Note: the PDK is modified. The flow below ran on IHP SG13G2 with a modified .lib file, in which the cells' delays, pin capacitances and power were randomly rescaled. The results are therefore not those of the original IHP SG13G2. The other PDK files (.lef, .gds, wire RC) are unchanged.

`config.mk`:
```
export PLATFORM = ihp-sg13g2
export DESIGN_NAME = siso_shift_hold_p
export DESIGN_NICKNAME = d
export VERILOG_FILES = /design/src/rtl/siso_pkg.sv /design/src/rtl/siso_shift_hold_p_seq.sv /design/src/rtl/siso_shift_hold_p.sv
export SDC_FILE = /design/constraint.sdc
export NUM_CORES = 1
export LEC_CHECK = 0
export BUFFER_PORTS_ARGS = -buffer_cell sg13g2_buf_1
export CAP_MARGIN = 5
export CORE_AREA = 20 20 83 86
export CTS_CLUSTER_SIZE = 4
export DETAILED_ROUTE_END_ITERATION = 8
export DIE_AREA = 0 0 103 106
export LIB_FILES = /design/modified/sg13g2_stdcell_typ_1p20V_25C.lib
export PLACE_DENSITY = 0.38
export SETUP_SLACK_MARGIN = 0.1
export SKIP_LAST_GASP = 1
export SYNTH_ARGS = -nofsm -noshare
export SYNTH_HDL_FRONTEND = slang
export SYNTH_SLANG_ARGS = --single-unit
```
`constraint.sdc`:
```
create_clock -name clk -period 0.8 [get_ports clk]
set_clock_uncertainty 0.15 [all_clocks]
set_input_delay 0.04 -clock clk [delete_from_list [all_inputs] [get_ports clk]]
set_output_delay 0.04 -clock clk [all_outputs]
set_load 0.05 [all_outputs]
```
`src/rtl/siso_pkg.sv`:
```
// Shared types and helpers for the shift/hold serial-in serial-out register.
package siso_pkg;

    typedef enum logic {
        PH_SHIFT = 1'b0,
        PH_HOLD  = 1'b1
    } phase_t;

    // Counter width wide enough for the longer of the two phases (minimum 1 bit).
    function automatic int clog2_max(input int shift_cyc, input int hold_cyc);
        int m;
        m = 2;
        if (shift_cyc > m) m = shift_cyc;
        if (hold_cyc > m) m = hold_cyc;
        return $clog2(m);
    endfunction

endpackage

```
`src/rtl/siso_shift_hold_p_seq.sv`:
```
// Duty-pattern sequencer: the SHIFT/HOLD phase FSM and its cycle counter.
import siso_pkg::*;

module shift_hold_seq #(
    parameter int SHIFT_CYC = 2,
    parameter int HOLD_CYC  = 2
) (
    input  logic   clk,
    input  logic   rst,
    input  logic   en,
    input  logic   load,
    output phase_t phase,
    output logic   shift_tick
);

    localparam int CNT_W = clog2_max(SHIFT_CYC, HOLD_CYC);
    localparam logic [CNT_W-1:0] SHIFT_LAST = CNT_W'(SHIFT_CYC - 1);
    // With HOLD_CYC=0 the hold phase is never entered, so this value is unused.
    localparam logic [CNT_W-1:0] HOLD_LAST  = (HOLD_CYC > 0) ? CNT_W'(HOLD_CYC - 1) : '0;

    phase_t           phase_q, phase_d;
    logic [CNT_W-1:0] cnt_q, cnt_d;

    always_ff @(posedge clk) begin
        if (rst) begin
            phase_q <= PH_SHIFT;
            cnt_q   <= '0;
        end else begin
            phase_q <= phase_d;
            cnt_q   <= cnt_d;
        end
    end

    always_comb begin
        phase_d = phase_q;
        cnt_d   = cnt_q;
        if (load) begin
            phase_d = PH_SHIFT;
            cnt_d   = '0;
        end else if (en) begin
            case (phase_q)
                PH_SHIFT: begin
                    if (cnt_q == SHIFT_LAST) begin
                        cnt_d   = '0;
                        phase_d = (HOLD_CYC > 0) ? PH_HOLD : PH_SHIFT;
                    end else begin
                        cnt_d = cnt_q + 1'b1;
                    end
                end
                PH_HOLD: begin
                    if (cnt_q == HOLD_LAST) begin
                        cnt_d   = '0;
                        phase_d = PH_SHIFT;
                    end else begin
                        cnt_d = cnt_q + 1'b1;
                    end
                end
                default: begin
                    phase_d = PH_SHIFT;
                    cnt_d   = '0;
                end
            endcase
        end
    end

    assign phase      = phase_q;
    assign shift_tick = en && !load && (phase_q == PH_SHIFT);

endmodule

```
`src/rtl/siso_shift_hold_p.sv`:
```
// Multi-lane SISO shift register that alternates SHIFT_CYC shifting and HOLD_CYC frozen enabled cycles.
import siso_pkg::*;

module siso_shift_hold_p #(
    parameter int WIDTH     = 1,
    parameter int DEPTH     = 4,
    parameter int SHIFT_CYC = 2,
    parameter int HOLD_CYC  = 2
) (
    input  logic                   clk,
    input  logic                   rst,
    input  logic                   en,
    input  logic                   load,
    input  logic [DEPTH*WIDTH-1:0] pdin,
    input  logic [WIDTH-1:0]       din,
    output logic [WIDTH-1:0]       dout,
    output logic [DEPTH*WIDTH-1:0] pout,
    output logic                   shifting
);

    phase_t           phase;
    logic             shift_tick;
    logic [WIDTH-1:0] stage_q [DEPTH];

    shift_hold_seq #(
        .SHIFT_CYC (SHIFT_CYC),
        .HOLD_CYC  (HOLD_CYC)
    ) u_seq (
        .clk        (clk),
        .rst        (rst),
        .en         (en),
        .load       (load),
        .phase      (phase),
        .shift_tick (shift_tick)
    );

    // shift_tick already excludes load, so load wins over a shift on the same edge.
    always_ff @(posedge clk) begin
        if (rst) begin
            for (int i = 0; i < DEPTH; i++) stage_q[i] <= '0;
        end else if (load) begin
            for (int i = 0; i < DEPTH; i++) stage_q[i] <= pdin[i*WIDTH +: WIDTH];
        end else if (shift_tick) begin
            stage_q[0] <= din;
            for (int i = 1; i < DEPTH; i++) stage_q[i] <= stage_q[i-1];
        end
    end

    for (genvar g = 0; g < DEPTH; g++) begin : g_pout
        assign pout[g*WIDTH +: WIDTH] = stage_q[g];
    end

    assign dout     = stage_q[DEPTH-1];
    assign shifting = (phase == PH_SHIFT);

endmodule

```
`ihp-sg13g2_excerpts/config.mk`:
```
# Some lines of ihp-sg13g2/config.mk
# A value set with ?= is a default, which the design's own settings replace.
export DONT_USE_CELLS += \
sg13g2_lgcp_1 \
sg13g2_sighold \
sg13g2_slgcp_1 \
sg13g2_dfrbp_2
export CORE_MARGIN ?= 17.5
export PLACE_DENSITY ?= 0.65
export MIN_ROUTING_LAYER    ?= Metal2
export MAX_ROUTING_LAYER    ?= Metal5
```
`ihp-sg13g2_excerpts/tech.lef`:
```
# Some lines of ihp-sg13g2/lef/sg13g2_tech.lef
LAYER Metal1
  TYPE ROUTING ;
  DIRECTION HORIZONTAL ;
  PITCH 0.42 ;
  WIDTH 0.16 ;
END Metal1
LAYER Metal2
  TYPE ROUTING ;
  DIRECTION VERTICAL ;
  PITCH 0.48 ;
  WIDTH 0.20 ;
END Metal2
LAYER Metal3
  TYPE ROUTING ;
  DIRECTION HORIZONTAL ;
  PITCH 0.42 ;
  WIDTH 0.20 ;
END Metal3
LAYER Metal4
  TYPE ROUTING ;
  DIRECTION VERTICAL ;
  PITCH 0.48 ;
  WIDTH 0.20 ;
END Metal4
LAYER Metal5
  TYPE ROUTING ;
  DIRECTION HORIZONTAL ;
  PITCH 0.42 ;
  WIDTH 0.20 ;
END Metal5
# Some lines of ihp-sg13g2/lef/sg13g2_stdcell.lef
SITE CoreSite
  CLASS CORE ;
  SIZE 0.48 BY 3.78 ;
END CoreSite
```
`ihp-sg13g2_excerpts/setRC.tcl`:
```
# Some lines of ihp-sg13g2/setRC.tcl
# kohm/um and pF/um, for estimates until the routed wires are extracted.
set_layer_rc -layer Metal2 -resistance 2.53519E-03 -capacitance 1.69121E-04
set_layer_rc -layer Metal3 -resistance 1.54329E-03 -capacitance 1.82832E-04
set_layer_rc -layer Metal4 -resistance 6.31424E-04 -capacitance 1.66454E-04
set_layer_rc -layer Metal5 -resistance 6.84051E-04 -capacitance 8.57431E-05
set_wire_rc -signal -resistance 2.07259E-03 -capacitance 1.73072E-04
set_wire_rc -clock -resistance 2.48603E-03 -capacitance 1.44812E-04
```
`ihp-sg13g2_excerpts/modified/cells.lib`:
```
/* modified .lib: these are not the original PDK's values */
/* Excerpt of the modified library that the flow read. Cells: for some kinds of gate, the type with
   the most total area after synthesis (run 1). Some cells of the worst setup path after layout (run
   1) are included. Delay tables are given for some arcs of that path, cut to the rows and columns
   near its slews and loads. The other tables are samples, cut to their first index points.
   Everything else is left out. */
/* /design/modified/sg13g2_stdcell_typ_1p20V_25C.lib (modified) */
library (sg13g2_stdcell_typ_1p20V_25C) {
  delay_model : table_lookup;
  capacitive_load_unit (1,pf);
  leakage_power_unit : "1pW";
  time_unit : "1ns";
  voltage_unit : "1V";
  nom_voltage : 1.2;
  power_lut_template (POWER_7x7ds1) {
    variable_1 : input_transition_time;
    variable_2 : total_output_net_capacitance;
  }
  lu_table_template (TIMING_DELAY_7x7ds1) {
    variable_1 : input_net_transition;
    variable_2 : total_output_net_capacitance;
  }
  power_lut_template (passive_POWER_7x1ds1) {
    variable_1 : input_transition_time;
  }
  cell (sg13g2_buf_1) {
    area : 7.2576;
    cell_leakage_power : 70.6029;
    pin (X) {
      direction : "output";
      function : "A";
      internal_power () {
        related_pin : "A";
        rise_power (POWER_7x7ds1) {
          index_1 ("0.0186, 0.0966");
          index_2 ("0.001, 0.0234");
          values ( \
            "0.00422867, 0.00453207", \
            "0.00402786, 0.00427654" \
          );
        }
      }
    }
    pin (A) {
      direction : "input";
      capacitance : 0.00192388;
    }
  }
  cell (sg13g2_buf_2) {
    area : 9.072;
    pin (X) {
      direction : "output";
      function : "A";
      timing () {
        related_pin : "A";
        timing_sense : positive_unate;
        timing_type : combinational;
        cell_fall (TIMING_DELAY_7x7ds1) {
          index_1 ("0.0186, 0.0966");
          index_2 ("0.001, 0.0468");
          values ( \
            "0.0488382, 0.0980544", \
            "0.077863, 0.128119" \
          );
        }
      }
    }
    pin (A) {
      direction : "input";
      capacitance : 0.00222637;
    }
  }
  cell (sg13g2_dfrbpq_1) {
    area : 48.9888;
    cell_leakage_power : 352.256;
    pin (Q) {
      direction : "output";
      function : "IQ";
      timing () {
        related_pin : "CLK";
        timing_sense : non_unate;
        timing_type : rising_edge;
        cell_rise (TIMING_DELAY_7x7ds1) {
          index_1 ("0.0186, 0.0966");
          index_2 ("0.001, 0.0234, 0.039");
          values ( \
            "0.106292, 0.150658, 0.180113", \
            "0.13184, 0.176597, 0.206131" \
          );
        }
      }
    }
    pin (CLK) {
      direction : "input";
      capacitance : 0.00243732;
      internal_power () {
        rise_power (passive_POWER_7x1ds1) {
          index_1 ("0.0186, 0.0966");
          values ( \
            "0.00872697, 0.0084218" \
          );
        }
      }
    }
    pin (D) {
      direction : "input";
      capacitance : 0.00124927;
    }
    pin (RESET_B) {
      direction : "input";
      capacitance : 0.00447626;
    }
    ff (IQ,IQN) {
      clear : "RESET_B'";
      clocked_on : "CLK";
      next_state : "D";
    }
  }
  cell (sg13g2_dlygate4sd3_1) {
    area : 16.3296;
    pin (X) {
      direction : "output";
      function : "A";
      timing () {
        related_pin : "A";
        timing_sense : positive_unate;
        timing_type : combinational;
        cell_fall (TIMING_DELAY_7x7ds1) {
          index_1 ("0.0186, 0.0966");
          index_2 ("0.001, 0.0234, 0.039");
          values ( \
            "0.287144, 0.349642, 0.381221", \
            "0.32166, 0.384138, 0.415304" \
          );
        }
      }
    }
    pin (A) {
      direction : "input";
      capacitance : 0.00127649;
    }
  }
  cell (sg13g2_inv_1) {
    area : 5.4432;
    cell_leakage_power : 39.062;
    pin (Y) {
      direction : "output";
      function : "!(A)";
      timing () {
        related_pin : "A";
        timing_sense : negative_unate;
        timing_type : combinational;
        cell_rise (TIMING_DELAY_7x7ds1) {
          index_1 ("0.0186, 0.0966, 0.174");
          index_2 ("0.001, 0.0234");
          values ( \
            "0.0166574, 0.0687665", \
            "0.0322651, 0.103177", \
            "0.040062, 0.130434" \
          );
        }
      }
    }
    pin (A) {
      direction : "input";
      capacitance : 0.00346961;
    }
  }
  cell (sg13g2_nand2b_1) {
    area : 9.072;
    cell_leakage_power : 69.4537;
    pin (Y) {
      direction : "output";
      function : "!(!A_N*B)";
      timing () {
        related_pin : "A_N";
        timing_sense : positive_unate;
        timing_type : combinational;
        cell_rise (TIMING_DELAY_7x7ds1) {
          index_1 ("0.0186, 0.0966, 0.174");
          index_2 ("0.001, 0.0234, 0.039");
          values ( \
            "0.0432346, 0.0975773, 0.1337", \
            "0.0709161, 0.125733, 0.16201", \
            "0.0883743, 0.143692, 0.179912" \
          );
        }
      }
    }
    pin (A_N) {
      direction : "input";
      capacitance : 0.00197312;
    }
    pin (B) {
      direction : "input";
      capacitance : 0.00266233;
    }
  }
  cell (sg13g2_nor3_1) {
    area : 9.072;
    cell_leakage_power : 64.6572;
    pin (Y) {
      direction : "output";
      function : "!(A+B+C)";
      internal_power () {
        related_pin : "C";
        rise_power (POWER_7x7ds1) {
          index_1 ("0.0186, 0.0966");
          index_2 ("0.001, 0.0234, 0.039");
          values ( \
            "0.00186949, 0.00207513, 0.00207108", \
            "0.00178453, 0.00194011, 0.00194961" \
          );
        }
      }
    }
    pin (A) {
      direction : "input";
      capacitance : 0.00355296;
    }
    pin (B) {
      direction : "input";
      capacitance : 0.00356627;
    }
    pin (C) {
      direction : "input";
      capacitance : 0.00342054;
    }
  }
  cell (sg13g2_nor4_1) {
    area : 10.8864;
    pin (Y) {
      direction : "output";
      function : "!(A+B+C+D)";
      timing () {
        related_pin : "A";
        timing_sense : negative_unate;
        timing_type : combinational;
        cell_rise (TIMING_DELAY_7x7ds1) {
          index_1 ("0.0186, 0.0966");
          index_2 ("0.001, 0.0234");
          values ( \
            "0.081109, 0.267821", \
            "0.0988127, 0.286071" \
          );
        }
      }
    }
    pin (A) {
      direction : "input";
      capacitance : 0.00352436;
    }
    pin (B) {
      direction : "input";
      capacitance : 0.00354354;
    }
    pin (C) {
      direction : "input";
      capacitance : 0.00350735;
    }
    pin (D) {
      direction : "input";
      capacitance : 0.00334246;
    }
  }
  cell (sg13g2_tiehi) {
    area : 7.2576;
    cell_leakage_power : 47.0335;
    pin (L_HI) {
      direction : "output";
      function : "1";
    }
  }
  cell (sg13g2_xnor2_1) {
    area : 14.5152;
    cell_leakage_power : 218.139;
    pin (Y) {
      direction : "output";
      function : "!(A^B)";
      timing () {
        related_pin : "A";
        timing_sense : non_unate;
        timing_type : combinational;
        cell_rise (TIMING_DELAY_7x7ds1) {
          index_1 ("0.0186, 0.0966");
          index_2 ("0.001, 0.0234");
          values ( \
            "0.0397092, 0.136083", \
            "0.0598146, 0.159566" \
          );
        }
      }
    }
    pin (A) {
      direction : "input";
      capacitance : 0.00477852;
    }
    pin (B) {
      direction : "input";
      capacitance : 0.00432506;
    }
  }
}
```
Results with the modified .lib:
The excerpt's cells in the synthesized netlist (run 1)

Instances and area:

| cell                         | count | total area (µm²) |
|---|---|---|
| dfrbpq_1                     | 6     | 293.9 |
| nor3_1                       | 10    | 90.7 |
| nor4_1                       | 4     | 43.5 |
| buf_1                        | 4     | 29.0 |
| xnor2_1                      | 2     | 29.0 |
| nand2b_1                     | 1     | 9.1 |
| tiehi                        | 1     | 7.3 |
| inv_1                        | 1     | 5.4 |
| types not in the excerpt (4) | 7     | 70.8 |
| total                        | 36    | 578.8 |

Worst setup path after layout (run 1), arc by arc

With extracted wires. A load is pins plus wire; the timer also models wire resistance, so a delay can differ from the table's value at that load.

Path kind: input to register
Arrival at the input port: 0.0400 ns

Arc by arc:

| cell          | pins | transitions | input wire delay (ns) | input slew (ns) | fanout | load capacitance (pF) | cell delay (ns) | output arrival (ns) |
|---|---|---|---|---|---|---|---|---|
| dlygate4sd3_1 | A->X | fall->fall  | 0.0000                | 0.0000          | 1      | 0.0028                | 0.2841          | 0.3241 |
| buf_2         | A->X | fall->fall  | 0.0000                | 0.0292          | 6      | 0.0369                | 0.0912          | 0.4152 |
| nor4_1        | A->Y | fall->rise  | 0.0006                | 0.0550          | 1      | 0.0023                | 0.1002          | 0.5161 |

Data arrival time: 0.5161 ns
Data required time: 0.6720 ns
Path slack: 0.1558 ns

Results with the modified .lib:
==> flow_summary_export.csv, run 1 <==
group,metric,value,unit
global_route,grt-ovfl-total,0,
die,n_tap_cell,0,
cells_and_area,drive_above_1_share,11.5,%
die,core,3770,um2
hold_path,hold_depth,3,
sta,hold_viol,0,
place,preCtsSetupSlack,0.152,ns
power,powerDensity,684,nW/um2
cells_and_area,instances_no_fill,61,
yosys,synth_cell_types,12,
power,leakage,148,nW
clock_network,cts-root-buf,"buf_2",
critical_path,critical_path.slowest_cell,"dlygate4sd3_1",
cells_and_area,fin_util,22.1,%
sta,rsz0062_at_grt,"true",
sta,slew_violations,0,
cells_and_area,syn_to_final_growth,44.2,%
sta,worst_slew_pin_slew,0.178,ns
yosys,avgSynthCellArea,16.1,um2
clock_network,clk_latency,0.11,ns
outcome,outcome,"completed",
die,dieWidth,103,um
sta,timing.final.crit_period,0.644,ns
clock_network,clkTransAtPathRegs,0.03,ns
power,seqPwrFrac,60.6,%
cells_and_area,fin_area,835,um2
routing,ant_nets,0,
sta,maxSlewHeadroom,92.9,%
routing,first_iter_violations,24,
power,internal_power,0.426,mW
sta,holdWs,0.0199,ns
global_route,grtUsagemetal3,3.69,%
global_route,grt_pass1_vias,350,
yosys,ys_seq_elements,6,
cells_and_area,antenna_cells,0,
die,pin_count,15,
global_route,antenna_found_initial,0,
sta,layout_setup_ws,0.156,ns
critical_path,path_buf_inv,2,
die,row_count,16,
sta,fmax,1550,MHz
power,combPwrFrac,18.2,%
clock_network,clockBufferDepth,2,
hold_path,worstHoldStart,"load",
critical_path,reg2reg_slack,0.17,ns
yosys,synth_area_leader_cell,"dfrbpq_1",
die,die_y,106,um
routing,dr.pass1.iters,4,
yosys,synth_area,579,um2
hold_path,hold_class,"in -> reg",
yosys,yosys_warnings,1,
place,place_congestion,0.496,
global_route,grt_first_pass_wirelength,2.04,mm
critical_path,endpoint_kind,"register",
yosys,seq_area_frac_synth,50.8,%
critical_path,startpoint_type,"input port",
sta,period_share,80.5,%
yosys,yosysTopAreaCellShare,50.8,%
routing,vias_per_cell,4.82,
critical_path,cp_data_arrival_time,0.52,ns
yosys,netlist_instances,36,
critical_path,cp_max_fo,6,
place,place_area,682,um2
clock_network,cts_tree,"done",
global_route,use_metal4,0,%
global_route,top_usage_layer,"Metal2",
global_route,grt_start_max_net_pins,9,
sta,finalSetupTns,0,ns
power,power_switching,0.144,mW
critical_path,crit_family,"buffers and inverters",
clock_network,cts_max_level,1,
critical_path,reg2reg_from,"u_seq.phase",
critical_path,worstSetupPathType,"in -> reg",
power,finalPower,0.571,mW
die,die-area,10900,um2
clock_network,cts_sinks,6,
routing,routedWlPerCell,20.8,um
job,max_cap_violations,0,
routing,routed_wl,1.27,mm
place,dp.cells,51,
global_route,grtUsagemetal2,3.77,%
critical_path,worstPathCellList,"dlygate4sd3_1 > buf_2 > nor4_1",
power,swShare,25.3,%
place,dp.final_hpwl,1.01,mm
yosys,synthTopCellsByArea,"dfrbpq_1 51%, nor3_1 16%, nor4_1 7.5%",
global_route,grt.total_usage,1.87,%
place,port-buffer-count,14,
clock_network,numCtsBuffers,3,
power,p_clk_share,21.2,%
critical_path,required,0.67,ns
sta,setup_violations,0,
routing,vias,294,
die,start_util,15.3,%
critical_path,r2r_end,"stage_q[0]",
power,ir_worst_vdd,0.00195,V
critical_path,reg2reg_depth,3,
critical_path,critPathMaxStageDelay,0.28,ns
hold_path,min_to,"stage_q[2]",
critical_path,critPathLaunch,"rst",
routing,drc,0,
cells_and_area,layout.nets,72,
sta,drv_fanout,0,
==> cell usage after synthesis <==
cell / number
dfrbpq_1: 6
buf_4: 1
tiehi: 1
nor4_1: 4
xnor2_1: 2
nor2b_2: 1
nand2_1: 1
nor3_1: 10
nor2b_1: 4
buf_1: 4
nand2b_1: 1
inv_1: 1
==> worst max path at each step <==
stage	slack, ns	end	cells past startpoint
after global routing	0.1	stage_q[0]	3
final	0.16	stage_q[2]	3
after global placement	0.15	stage_q[0]	4
after detailed placement	0.15	stage_q[0]	4
after floorplan	0.18	u_seq.phase	3
after CTS	0.11	stage_q[0]	3
==> power groups by stage <==
stage	Sequential (mW)	Combinational, mW	Clock, mW
2_1_floorplan	0.354	0.0594	0
3_3_place_gp	0.349	0.0890	0
3_5_place_dp	0.349	0.0879	0
4_1_cts	0.346	0.104	0.129
5_1_grt	0.348	0.116	0.139
6_report	0.346	0.104	0.121
==> sequential cells by signal, indices dropped and copies added, names as in the netlist <==
| signal | flops |
|---|---|
| stage_q | 4 |
| u_seq.cnt_q | 1 |
| u_seq.phase | 1 |
==> worst reg2reg max path: cells and delay by family (launching register included) <==
kind             cells  stage delay, ns
AND/OR/NAND/NOR      3            0.27
flip-flops           1            0.13
==> layout by cell type, fill, tap and decap left out, drive strengths merged <==
cell type	Yosys	layout
dfrbpq	6	6
dlygate4sd3	0	6
nand2b	1	1
xnor2	2	2
tiehi	1	6
dlygate4sd2	0	1
buf	5	18
nor2b	5	5
nor4	4	4
nor3	10	10
nand2	1	1
inv	1	1
==> per-layer routing <==
metal | wire [um] | vias up
Metal3 | 664 | 2
Metal2 | 600 | 123
Metal5 | 0 | -
Metal4 | 4 | 0
Metal1 | - | 169
==> cells by family (layout without fill, tap and decap cells) <==
kind of cell | count (synthesis) | in the layout | share of synthesized area (%)
XOR/XNOR | 2 | 2 | 5.02
buffers and inverters | 6 | 26 | 8.46
flip-flops | 6 | 6 | 50.8
other | 1 | 6 | 1.25
AND/OR/NAND/NOR | 21 | 21 | 34.5
==> final cells by class <==
| class | instances | area, um2 |
|---|---|---|
| fill | 280 | 2940 |
| timing repair buffer | 22 | 225 |
| multi-input combinational | 23 | 240 |
| clock buffer | 3 | 27.2 |
| sequential | 6 | 294 |
| tie | 6 | 43.5 |
| inverter | 1 | 5.44 |
==> repair_timing <==
action,CTS,global route
gates resized for setup,0,3
endpoints found under the setup margin,0,3
hold buffers,7,0
setup buffers,0,0
endpoints found under the hold margin,6,0
No activity file was read; power rests on OpenSTA's default activity.
==> run 2, diff against run 1 <==
Settings changed: ABC_AREA set to 1.
Results with the modified .lib:
==> flow_summary_export.csv, run 2 <==
group,metric,value,unit
outcome,outcome,"finished, violations left",
clock_network,cts_max_level,1,
global_route,grt_start_max_net_pins,7,
critical_path,worstPathCellList,"buf_1 > dlygate4sd3_1 > nand3_1 > nand3_1",
power,seqPwrFrac,62.0,%
routing,vias,318,
cells_and_area,layout.nets,80,
critical_path,crit_family,"buffers and inverters",
die,n_tap_cell,0,
yosys,muxShareOfSynthArea,0,%
power,powerDensity,637,nW/um2
power,power_switching,0.132,mW
job,max_cap_violations,0,
place,dp.final_hpwl,973,um
sta,rsz0062_at_grt,"false",
global_route,grtUsagemetal3,3.32,%
critical_path,critPathMaxStageDelay,0.32,ns
clock_network,clockBufferDepth,2,
yosys,yosysTopAreaCellShare,49.1,%
global_route,grt.total_usage,1.87,%
cells_and_area,layout_common_cells,"14 x buf_1, 11 x nand3_1, 8 x dlygate4sd3_1",
sta,finalSetupTns,0,ns
global_route,antenna_found_initial,0,
routing,vias_per_cell,4.61,
sta,fmax,1500,MHz
critical_path,critical_path.slowest_cell,"dlygate4sd3_1",
cells_and_area,fin_util,22.9,%
sta,slew_violations,0,
yosys,ys_seq_elements,6,
clock_network,cts_setup_buffers,0,
yosys,avgSynthCellArea,13.9,um2
hold_path,min_to,"u_seq.phase",
place,place_congestion,0.524,
global_route,grt-ovfl-total,0,
critical_path,endpoint_kind,"register",
clock_network,cts_tree,"done",
die,dieWidth,103,um
power,ir_worst_vdd,0.00221,V
die,die-area,10900,um2
die,core,3770,um2
critical_path,worstSetupPathType,"in -> reg",
power,leakage,147,nW
critical_path,startpoint_type,"input port",
yosys,yosys_warnings,1,
critical_path,reg2reg_depth,5,
clock_network,cts-root-buf,"buf_2",
yosys,synthSimpleGateAreaFrac,33.6,%
routing,drc,0,
yosys,synth_compound_area_share,4.55,%
clock_network,cts_sinks,6,
power,internal_power,0.419,mW
yosys,synth_ff_type,"dfrbpq_1",
cells_and_area,nFillCells,274,
clock_network,cts_resized,0,
sta,setup_violations,0,
hold_path,worstHoldStart,"rst",
critical_path,required,0.68,ns
clock_network,clkTransAtPathRegs,0.03,ns
place,dp.cells,58,
sta,holdWs,-0.0369,ns
sta,period_share,83.6,%
critical_path,r2r_end,"stage_q[0]",
critical_path,cp_max_fo,3,
die,start_util,15.9,%
yosys,synth_cell_types,13,
routing,first_iter_violations,8,
sta,timing.final.crit_period,0.669,ns
critical_path,cp_data_arrival_time,0.55,ns
routing,dr.pass1.iters,2,
routing,routed_wl,1.36,mm
cells_and_area,instances_no_fill,69,
yosys,yosysMostFrequentCell,"nand3_1",
yosys,synthXorXnorAreaFrac,0,%
sta,hold_viol,6,
clock_network,clk_latency,0.11,ns
power,combPwrFrac,15.9,%
critical_path,reg2reg_from,"u_seq.phase",
yosys,synth_area,599,um2
yosys,netlist_instances,43,
global_route,grt_pass1_vias,337,
die,row_count,16,
global_route,top_usage_layer,"Metal2",
global_route,grt_first_pass_wirelength,2.07,mm
cells_and_area,syn_to_final_growth,44.5,%
yosys,synthTopCellsByArea,"dfrbpq_1 49%, nand3_1 17%, nand2_1 8.5%",
clock_network,numCtsBuffers,3,
cells_and_area,layout_commonest_cell,"buf_1",
die,pin_count,15,
cells_and_area,largest_reg_flops,4,
power,finalPower,0.551,mW
yosys,synth_area_leader_cell,"dfrbpq_1",
die,die_y,106,um
yosys,synth_comb_area_leader,"simple AND/OR/NAND/NOR gates",
power,swShare,23.9,%
place,port-buffer-count,14,
sta,drv_fanout,0,
sta,maxSlewHeadroom,93.0,%
cells_and_area,antenna_cells,0,
sta,worst_slew_pin_slew,0.175,ns
yosys,seq_area_frac_synth,49.1,%
power,p_clk_share,22.1,%
hold_path,hold_depth,4,
global_route,grtUsagemetal2,4.28,%
global_route,use_metal4,0,%
cells_and_area,regMostFlops,"stage_q",
critical_path,cp_common_cell,"nand3_1",
hold_path,hold_class,"in -> reg",
cells_and_area,drive_above_1_share,11.6,%
yosys,synth_common_cells,"11 x nand3_1, 7 x nand2_1, 6 x dfrbpq_1, 4 x buf_1, 4 x inv_1",
critical_path,path_buf_inv,2,
outcome,violations,"negative hold slack",
routing,ant_nets,0,
routing,routedWlPerCell,19.7,um
critical_path,reg2reg_slack,0.22,ns
[run 2: changes by cell type after synthesis, moves of 2 or more]
cell     change
inv_1        +3
nand2_1      +6
nand3_1     +11
nor2_2       +2
nor2b_1      -4
nor3_1       -8
nor4_1       -4
o21ai_1      +2
xnor2_1      -2
[run 2: worst max-delay path by stage]
stage / startpoint / to / cells past startpoint
floorplan: stage_q[3] / pout[3] / 1
global placement: load / stage_q[2] / 6
detailed placement: load / stage_q[2] / 6
CTS: en / u_seq.cnt_q / 4
global route: en / u_seq.cnt_q / 4
finish: load / stage_q[3] / 4
[run 2: power by group through the flow]
stage	combinational (mW)	clock, mW	sequential (mW)
final	0.0879	0.122	0.342
after global routing	0.0965	0.142	0.343
after CTS	0.0833	0.127	0.342
after detailed placement	0.0699	0	0.345
after floorplan	0.0463	0	0.348
after global placement	0.0704	0	0.345
[run 2: logic make-up (layout without fill, tap and decap cells)]
logic type | Yosys count | after routing
AND/OR/NAND/NOR | 23 | 23
buffers and inverters | 10 | 31
flip-flops | 6 | 6
AO/OA/AOI/OAI | 3 | 3
other | 1 | 6
[run 2: stage by stage]
step / area [um2] / hold WS, ns / worst slack (ns)
6_report: 865 / -0.0369 / 0.131
5_1_grt: 865 / -0.0195 / 0.104
4_1_cts: 833 / -0.0487 / 0.147
3_5_place_dp: 708 / 0.0187 / 0.189
3_3_place_gp: 708 / 0.0233 / 0.188
2_1_floorplan: 635 / -0.0545 / 0.214
[run 2: routing by layer]
metal / routed length, um / share of wire (%)
Metal2: 759 / 56
Metal3: 601 / 44
Metal4: 0 / 0
Metal5: 0 / 0
[run 2: area by class of cell]
type	count	area [um2]	area share, %
sequential	6	294	34.0
timing repair buffer	22	232	26.8
tie	6	43.5	5.03
inverter	6	39.9	4.61
clock buffer	3	27.2	3.14
multi-input combinational	26	229	26.4
[run 2: worst register-to-register path: cells and delay by family, from the launching register on]
kind                   cells  stage delay [ns]
DFF                        1             0.13
and+or+nand+nor            4             0.20
buffers and inverters      1             0.03
[run 2: repair_timing]
action                                  in CTS  in global routing
hold buffers                                 6                  2
endpoints found under the setup margin       0                  1
endpoints found under the hold margin        6                  5
